File: config.mk
export PLATFORM = ihp-sg13g2
export DESIGN_NAME = battle_ctrl
export DESIGN_NICKNAME = d
export VERILOG_FILES = /design/src/rtl/game_pkg.sv /design/src/rtl/frame_edge.sv /design/src/rtl/battle_ctrl.sv
export SDC_FILE = /design/constraint.sdc
export NUM_CORES = 1
export LEC_CHECK = 0
export ABC_AREA = 1
export BUFFER_PORTS_ARGS = -buffer_cell sg13g2_buf_4
export CORE_ASPECT_RATIO = 2
export CORE_MARGIN = 24
export CORE_UTILIZATION = 30
export CTS_BUF_LIST = sg13g2_buf_4
export CTS_CLUSTER_DIAMETER = 30
export DETAILED_ROUTE_END_ITERATION = 12
export HOLD_SLACK_MARGIN = 0.08
export PLACE_DENSITY = 0.49
export SLEW_MARGIN = 15
export SYNTH_ARGS = -nofsm -noshare
export SYNTH_HDL_FRONTEND = slang
export SYNTH_SLANG_ARGS = --single-unit
File: constraint.sdc
create_clock -name Clk -period 1.41 [get_ports Clk]
set_input_delay 0.282 -clock Clk [delete_from_list [all_inputs] [get_ports Clk]]
set_output_delay 0.282 -clock Clk [all_outputs]
set_load 0.02 [all_outputs]
File: src/rtl/game_pkg.sv
// Shared game-level definitions: top-level status codes and battle sequencer states.
package game_pkg;

    localparam int HP_W = 4;

    localparam logic [3:0] ST_TITLE  = 4'd1;
    localparam logic [3:0] ST_MAP1   = 4'd2;
    localparam logic [3:0] ST_MAP2   = 4'd3;
    localparam logic [3:0] ST_DIALOG = 4'd4;
    localparam logic [3:0] ST_BATTLE = 4'd5;
    localparam logic [3:0] ST_WIN    = 4'd6;
    localparam logic [3:0] ST_LOSE   = 4'd7;

    typedef enum logic [1:0] {
        IDLE  = 2'd0,
        INTRO = 2'd1,
        FIGHT = 2'd2,
        DONE  = 2'd3
    } battle_state_t;

endpackage

File: src/rtl/frame_edge.sv
// Rising-edge detector for the vsync-rate frame_clk level; emits a registered one-cycle tick.
module frame_edge (
    input  logic Clk,
    input  logic Reset,
    input  logic frame_clk,
    output logic tick
);

    logic prev_q, prev_d;
    logic tick_q, tick_d;

    // Edge compare against the previous sample.
    always_comb begin
        prev_d = frame_clk;
        tick_d = frame_clk & ~prev_q;
    end

    // Previous-value and tick registers.
    always_ff @(posedge Clk) begin
        if (Reset) begin
            prev_q <= 1'b0;
            tick_q <= 1'b0;
        end else begin
            prev_q <= prev_d;
            tick_q <= tick_d;
        end
    end

    assign tick = tick_q;

endmodule

File: src/rtl/battle_ctrl.sv
// Battle-phase sequencer: battle clock, player HP with invulnerability window, bullet phases.
//
//   state | meaning
//   IDLE  | not in battle; outputs hold, bullets and invuln off
//   INTRO | grace period before bullets start, hits ignored
//   FIGHT | bullets on, damage applied, battle clock running
//   DONE  | battle over (won or HP exhausted); HP and time_up hold
module battle_ctrl
    import game_pkg::*;
#(
    parameter logic [HP_W-1:0] MAX_HP        = 4'd10,
    parameter logic [HP_W-1:0] DAMAGE        = 4'd2,
    parameter int              INTRO_FRAMES  = 60,
    parameter int              BATTLE_FRAMES = 1800,
    parameter int              IFRAMES       = 30,
    parameter int              PHASE_FRAMES  = 450
) (
    input  logic            Clk,
    input  logic            Reset,
    input  logic [3:0]      status,
    input  logic            frame_clk,
    input  logic            hit,
    output logic [HP_W-1:0] HP,
    output logic            time_up,
    output logic            invuln,
    output logic            bullets_en,
    output logic [1:0]      phase
);

    localparam logic [11:0] INTRO_LAST  = 12'(INTRO_FRAMES);
    localparam logic [11:0] BATTLE_LAST = 12'(BATTLE_FRAMES);
    localparam logic [8:0]  PHASE_LAST  = 9'(PHASE_FRAMES);
    localparam logic [5:0]  IFRAME_LOAD = 6'(IFRAMES);

    battle_state_t   state_q, state_d;
    logic [3:0]      status_prev_q, status_prev_d;
    logic [HP_W-1:0] hp_q, hp_d;
    logic            time_up_q, time_up_d;
    logic            invuln_q, invuln_d;
    logic            bullets_en_q, bullets_en_d;
    logic [1:0]      phase_q, phase_d;
    logic [11:0]     frame_cnt_q, frame_cnt_d;
    logic [8:0]      phase_cnt_q, phase_cnt_d;
    logic [5:0]      iframe_q, iframe_d;

    logic            tick;
    logic            entry;
    logic            hit_ok;
    logic [HP_W-1:0] hp_hit;
    logic [11:0]     frame_inc;
    logic [8:0]      phase_inc;

    frame_edge u_frame_edge (
        .Clk       (Clk),
        .Reset     (Reset),
        .frame_clk (frame_clk),
        .tick      (tick)
    );

    // Next-state and registered-output logic; battle entry overrides everything else.
    always_comb begin
        state_d       = state_q;
        status_prev_d = status;
        hp_d          = hp_q;
        time_up_d     = time_up_q;
        phase_d       = phase_q;
        frame_cnt_d   = frame_cnt_q;
        phase_cnt_d   = phase_cnt_q;
        iframe_d      = iframe_q;

        entry     = (status == ST_BATTLE) && (status_prev_q != ST_BATTLE);
        hit_ok    = hit && (iframe_q == 6'd0);
        hp_hit    = (hp_q > DAMAGE) ? (hp_q - DAMAGE) : '0;
        frame_inc = frame_cnt_q + 12'd1;
        phase_inc = phase_cnt_q + 9'd1;

        if (entry) begin
            state_d     = INTRO;
            hp_d        = MAX_HP;
            time_up_d   = 1'b0;
            phase_d     = 2'd0;
            frame_cnt_d = 12'd0;
            phase_cnt_d = 9'd0;
            iframe_d    = 6'd0;
        end else if ((state_q != IDLE) && (status != ST_BATTLE)) begin
            state_d   = IDLE;
            time_up_d = 1'b0;
            iframe_d  = 6'd0;
        end else begin
            case (state_q)
                INTRO: begin
                    if (tick) begin
                        if (frame_inc == INTRO_LAST) begin
                            state_d     = FIGHT;
                            frame_cnt_d = 12'd0;
                        end else begin
                            frame_cnt_d = frame_inc;
                        end
                    end
                end
                FIGHT: begin
                    if (hit_ok) begin
                        hp_d     = hp_hit;
                        iframe_d = IFRAME_LOAD;
                    end else if (tick && (iframe_q != 6'd0)) begin
                        iframe_d = iframe_q - 6'd1;
                    end
                    // A fatal hit freezes the battle clock, even on the final tick.
                    if (hit_ok && (hp_hit == '0)) begin
                        state_d = DONE;
                    end else if (tick) begin
                        frame_cnt_d = frame_inc;
                        if (phase_inc == PHASE_LAST) begin
                            phase_cnt_d = 9'd0;
                            phase_d     = phase_q + 2'd1;
                        end else begin
                            phase_cnt_d = phase_inc;
                        end
                        if (frame_inc == BATTLE_LAST) begin
                            time_up_d = 1'b1;
                            state_d   = DONE;
                        end
                    end
                end
                DONE: begin
                    if (tick && (iframe_q != 6'd0)) begin
                        iframe_d = iframe_q - 6'd1;
                    end
                end
                default: ;
            endcase
        end

        invuln_d     = (iframe_d != 6'd0);
        bullets_en_d = (state_d == FIGHT);
    end

    // State, counter and output registers.
    always_ff @(posedge Clk) begin
        if (Reset) begin
            state_q       <= IDLE;
            status_prev_q <= 4'd0;
            hp_q          <= MAX_HP;
            time_up_q     <= 1'b0;
            invuln_q      <= 1'b0;
            bullets_en_q  <= 1'b0;
            phase_q       <= 2'd0;
            frame_cnt_q   <= 12'd0;
            phase_cnt_q   <= 9'd0;
            iframe_q      <= 6'd0;
        end else begin
            state_q       <= state_d;
            status_prev_q <= status_prev_d;
            hp_q          <= hp_d;
            time_up_q     <= time_up_d;
            invuln_q      <= invuln_d;
            bullets_en_q  <= bullets_en_d;
            phase_q       <= phase_d;
            frame_cnt_q   <= frame_cnt_d;
            phase_cnt_q   <= phase_cnt_d;
            iframe_q      <= iframe_d;
        end
    end

    assign HP         = hp_q;
    assign time_up    = time_up_q;
    assign invuln     = invuln_q;
    assign bullets_en = bullets_en_q;
    assign phase      = phase_q;

endmodule

Yosys cells after proc, flatten, opt, wreduce, memory -nomap -nowiden
Index checks and enable logic that the tools add are counted.
Widths: inputs -> output; s select.
{"block": "word_totals", "register_bits": 44, "inputBits": 8, "elab_cells": 73, "output_inout_bits": 9}
{"block": "op_classes", "eq_ne": 13, "mux": 20, "n_lt_le_gt_ge": 1, "n_bitwise": 4, "addsub": 5, "n_reduce_logical": 18}
{"op": "$mux 12", "count": 4}
{"op": "$mux 6", "count": 4}
{"op": "$pmux 12 s2", "count": 1}
{"op": "$mux 2", "count": 7}
{"op": "$add 12x1->12 const B", "count": 1}
{"op": "$eq 12x11->1 const B", "count": 1}
{"op": "$eq 12x6->1 const B", "count": 1}
{"op": "$pmux 6 s2", "count": 1}
{"op": "$reduce_bool 6->1", "count": 2}
{"op": "$reduce_and 5->1", "count": 2}
{"op": "$add 9x1->9 const B", "count": 1}
{"op": "$eq 9x9->1 const B", "count": 1}
{"op": "$mux 9", "count": 1}
{"op": "$ne 4x3->1 const B", "count": 2}
{"op": "$reduce_and 4->1", "count": 2}
{"op": "$eq 2x2->1 const B", "count": 3}
{"op": "$logic_not 6->1", "count": 1}
{"op": "$sub 6x1->6 const B", "count": 1}
{"op": "$logic_and 1x1->1", "count": 5}
{"op": "$eq 4x3->1 const B", "count": 1}
{"op": "$gt 4x2->1 const B", "count": 1}
{"op": "$logic_not 4->1", "count": 1}
{"op": "$mux 4", "count": 1}
{"op": "$ne 2x1->1 const B", "count": 2}
{"op": "other kinds (11)", "count": 14}

Logic depth before layout (Yosys ltp)
{"block": "logic_depth", "ltp_word": 9, "ltp_mapped": 13}

Hierarchy
From an unflattened synthesis, not the netlist that was laid out.
{"block": "hier_totals", "cells_unflattened": 285, "hier_area_um2": 4238.4}
{"module": "battle_ctrl", "area_per_inst_um2": 4098.7, "seq_area_each_um2": 2057.5, "cells_each": 279, "n_inst": 1}
{"module": "frame_edge", "area_per_inst_um2": 139.7, "seq_area_each_um2": 98.0, "cells_each": 6, "n_inst": 1}

Worst setup path before layout
Ideal clock, no wire load.
{"block": "synth_path", "kind": "input to register", "from": "input status[2]", "to": "register frame_cnt_q[5]", "slack_ns": 0.111, "arrival_ns": 1.178, "setup_time_ns": 0.121, "stages": 12, "n_path_buf": 0, "path_cell_list": "inv_1 nor4_2 inv_1 a21oi_1 inv_1 nor2_2 nand2_2 nor3_2 nand2_1 nand2_1 nand2_1 nor2_1"}
{"block": "synth_via", "elab_chain_cells": 4, "elab_cells_between_ends": 7, "classes_between": "2 x eq/ne; 1 x bitwise; 4 x reduce/logical"}
{"item": "start, declared", "line_no": "battle_ctrl.sv:20", "text": "input logic [3:0] status,"}
{"item": "$ne 4x3->1", "line_no": "battle_ctrl.sv:85", "text": "end else if ((state_q != IDLE) && (status != ST_BATTLE)) begin"}
{"item": "$logic_and 1x1->1", "line_no": "battle_ctrl.sv:85"}
{"item": "$not 1->1 (no line)"}
{"item": "$reduce_and 5->1 (no line)"}
{"item": "end signal, assigned", "line_no": "battle_ctrl.sv:159", "text": "frame_cnt_q <= frame_cnt_d;"}
{"item": "end, declared", "line_no": "battle_ctrl.sv:42", "text": "logic [11:0] frame_cnt_q, frame_cnt_d;"}
Several ways; a longest one is shown, not always the timed one.
A chain may end at the register's enable or synchronous reset.

Final worst setup path
{"block": "layout_path", "from": "register frame_cnt_q[2]", "to": "register bullets_en_q (netlist: bullets_en)"}
{"block": "layout_via", "elab_chain_cells": 9, "elab_cells_between_ends": 12, "classes_between": "1 x add/sub; 3 x eq/ne; 8 x mux"}
{"item": "$add 12x1->12 (*)", "line_no": "battle_ctrl.sv:74", "text": "frame_inc = frame_cnt_q + 12'd1;"}
{"item": "$eq 12x11->1", "line_no": "battle_ctrl.sv:119", "text": "if (frame_inc == BATTLE_LAST) begin"}
{"item": "$mux 2", "line_no": "battle_ctrl.sv:119"}
{"item": "$mux 2", "line_no": "battle_ctrl.sv:111", "text": "end else if (tick) begin"}
{"item": "$mux 2", "line_no": "battle_ctrl.sv:109", "text": "if (hit_ok && (hp_hit == '0)) begin"}
{"item": "$pmux 2 s2 (*)", "line_no": "battle_ctrl.sv:90", "text": "case (state_q)"}
{"item": "$mux 2 (*)", "line_no": "battle_ctrl.sv:85"}
{"item": "$mux 2 (*)", "line_no": "battle_ctrl.sv:77", "text": "if (entry) begin"}
{"item": "$eq 2x2->1 (*)", "line_no": "battle_ctrl.sv:135", "text": "bullets_en_d = (state_d == FIGHT);"}
{"item": "end signal, assigned", "line_no": "battle_ctrl.sv:157", "text": "bullets_en_q <= bullets_en_d;"}
{"item": "end, declared", "line_no": "battle_ctrl.sv:40", "text": "logic bullets_en_q, bullets_en_d;"}
Every way passes the cells marked *; elsewhere a longest branch is shown, timed or not.

==> metrics.md <==
| Metric | Value |
|---|---|
| Clk_skew | 0.00526 ns |
| Die height | 215 um |
| TritonCTS buffer count | 9 |
| Max-Cap Viols | 0 |
| Cell Area, Synth | 0.00417 mm2 |
| PortBufs | 16 |
| Chip Width | 131 um |
| Wire per inst | 18.5 um |
| Layout area overhead | 31.1% |
| Commonest non-fill, non-tap cell in the layout | buf_1 |
| Final instance area | 0.00547 mm2 |
| Synth top area cells | dfrbpq_1 (52%), nor2_1 (6.4%), a21oi_1 (4.8%) |
| Via count | 2,036 |
| Total track usage | 3.94% |
| CP Capture Type | register |
| Post-synthesis register bit count | 44 |
| Initial antenna violation count | 0 |
| Status | finished, violations left |
| Slew @ Worst Pin | 0.167 ns |
| Mean area per synthesized cell | 15.2 um2 |
| Fin crit period | 1.42 ns |
| Placed wire-length estimate | 5940 um |
| Grt total ovfl | 0 |
| Initial DRC count | 102 |
| TritonCTS clock tree | done |
| Largest net degree at the start of global routing | 9 |
| Maximum root-to-sink buffer count | 2 |
| Post-Syn Instances | 275 |
| Non-Filler Instances | 404 |
| PnR worst setup slack | -0.0144 ns |
| Routed wire length | 7490 um |
| GR Util Metal4 | 0% |
| Max VDD drop | 3.44 mV |
| Drc violations | 0 |
| Failing checks | setup timing |
| Crit start category | register |
| Pwr Density | 419 mW/mm2 |
| I/O pins | 17 |
| Vias in the first global route | 2,023 |
| Leak Pwr | 523 nW |
| Area leader, netlist | dfrbpq_1 |
| Setup violations, final | 1 |
| Commonest non-fill, non-tap cells in the layout | buf_1 (47), tiehi (44), dfrbpq_1 (41), inv_1 (39), nor2_1 (32) |
| FP Rows | 43 |
| Min-Delay Path Class | primary input to register |
| Post-synth top area share | 51.7% |
| ANT cells | 0 |
| Pins over their fanout limit | 0 |
| DP Cell Count | 382 |
| Final Net Count | 410 |
| RSZ-0062 raised after global routing | yes |
| WP data arrival | 1.55 ns |
| CP max FO | 4 |
| Worst-skew pair later-pin latency | 0.24 ns |
| Initial Utilization | 30.9% |
| CP Class | register to register |
| Metal2 GRT Util | 11.4% |
| Clk Tree Root Cell | buf_4 |
| Final ANT Viol Nets | 0 |
| GPL Wtd Cong | 0.462 |
| Core box area | 0.0135 mm2 |
| Metal3 Use GR | 5.17% |
| N_taps | 0 |
| Htree depth | 3 |
| Share of layout cells above drive strength 1 | 20.3% |
| Fin. Hold Viols | 0 |
| Global-route wire length before repair | 12,100 um |
| Place WS | -0.0777 ns |
| Crit path required time | 1.54 ns |
| Achievable Freq | 0.702 GHz |
| Placed Area | 0.00510 mm2 |
| Fin crit share | 101% |
| Synth warn | 1 |
| Clock sink total | 44 |
| Gr busiest metal | Metal2 |
| Rel. slew slack | 93.3% |
| Total iterations of the first detailed-routing run | 4 |
| Routed vias/inst | 5.04 |
| Die footprint | 0.0282 mm2 |
| Slew Limit Fails | 0 |
| Synth unique cells | 27 |
| Register area share after synthesis | 51.7% |
| Clock transition at path regs | 0.05 ns |
## stage by stage
step                hold slack (ns)  utilization [%]  setup TNS, ns  power (mW)
CTS                           0.184             39.0              0        2.31
finish                        0.198             40.5        -0.0144        2.29
global placement              0.229             37.8         -0.333        1.77
floorplan                     0.221                -              0        1.74
detailed placement            0.237             37.8         -0.259        1.77
global route                  0.169             40.5         -0.918        2.37
## cell type report
class / instances / area (um2)
flip-flops and latches: 44 / 2160
clock inverters: 4 / 21.8
tie cells: 44 / 319
repair buffers: 75 / 757
inverters: 38 / 216
multi-input cells: 190 / 1870
fillers: 866 / 8030
clock buffers: 9 / 131
## synth_stat cells
cell type,n
nand3b_1,2
nor4_1,1
nand3_1,18
nor3_2,3
nor2b_1,8
a21oi_2,1
a21oi_1,22
xnor2_1,7
buf_1,2
nor3_1,13
dfrbpq_1,44
nor2_1,37
inv_2,2
and2_1,4
and3_1,3
nor2_2,5
tiehi,1
nor4_2,3
o21ai_1,19
nand2b_1,3
and3_2,1
inv_1,36
nor2b_2,2
xor2_1,3
nand2_2,5
nand2_1,26
nand4_1,4
## critical path, stage by stage (launching register included)
cell and delay, ns:
dfrbpq_1 0.19, nand3_1 0.12, nor2_2 0.10, nand3_1 0.17, nor2_2 0.08, nand3_1 0.08, buf_4 0.10, xor2_1 0.15
nand4_1 0.17, nand2_2 0.07, and2_1 0.08
## final timing paths
| kind | start | endpoint | slack (ns) | depth (start not counted) |
|---|---|---|---|---|
| worst max register to register | frame_cnt_q[2]$_SDFFE_PP0P_ | bullets_en$_SDFF_PP0_ | -0.01 | 10 |
| worst max-delay path | frame_cnt_q[2]$_SDFFE_PP0P_ | bullets_en$_SDFF_PP0_ | -0.01 | 10 |
| worst min-delay path | Reset | state_q[0]$_SDFF_PP0_ | 0.20 | 2 |
| worst min register to register | u_frame_edge.prev_q$_SDFF_PP0_ | u_frame_edge.tick$_SDFF_PP0_ | 0.24 | 1 |
## state kept, by name, summed over array words and instances, names as in the netlist
signal / count
iframe_q: 6
status_prev_q: 4
bullets_en: 1
time_up: 1
phase: 2
state_q: 2
u_frame_edge.prev_q: 1
u_frame_edge.tick: 1
invuln: 1
HP: 4
frame_cnt_q: 12
phase_cnt_q: 9
## layer usage
layer | part of all wire [%] | wire length, um
Metal5 | 0 | 0
Metal4 | 2.3 | 175
Metal3 | 35 | 2640
Metal2 | 62 | 4680
## logic make-up after synthesis
kind of cell           share of synthesized area [%]
AND/OR/NAND/NOR                                 30.0
flip-flops                                      51.7
AO/OA/AOI/OAI                                   9.26
buffers and inverters                           5.39
XOR/XNOR                                        3.48
other                                          0.174
## timing repair
action                     in CTS  in global routing
setup buffers                   1                  8
pin swaps                       1                 18
hold buffers                    0                  0
gates resized for setup         0                 31
setup endpoints to repair       1                 25
## report_power, final
part           internal (mW)  total, mW  switching [mW]
Sequential              1.68       1.69         0.00252
Clock                  0.243      0.539           0.296
Combinational         0.0252     0.0677          0.0424
Total                   1.95       2.29           0.341
(Power assumes the default switching activity.)
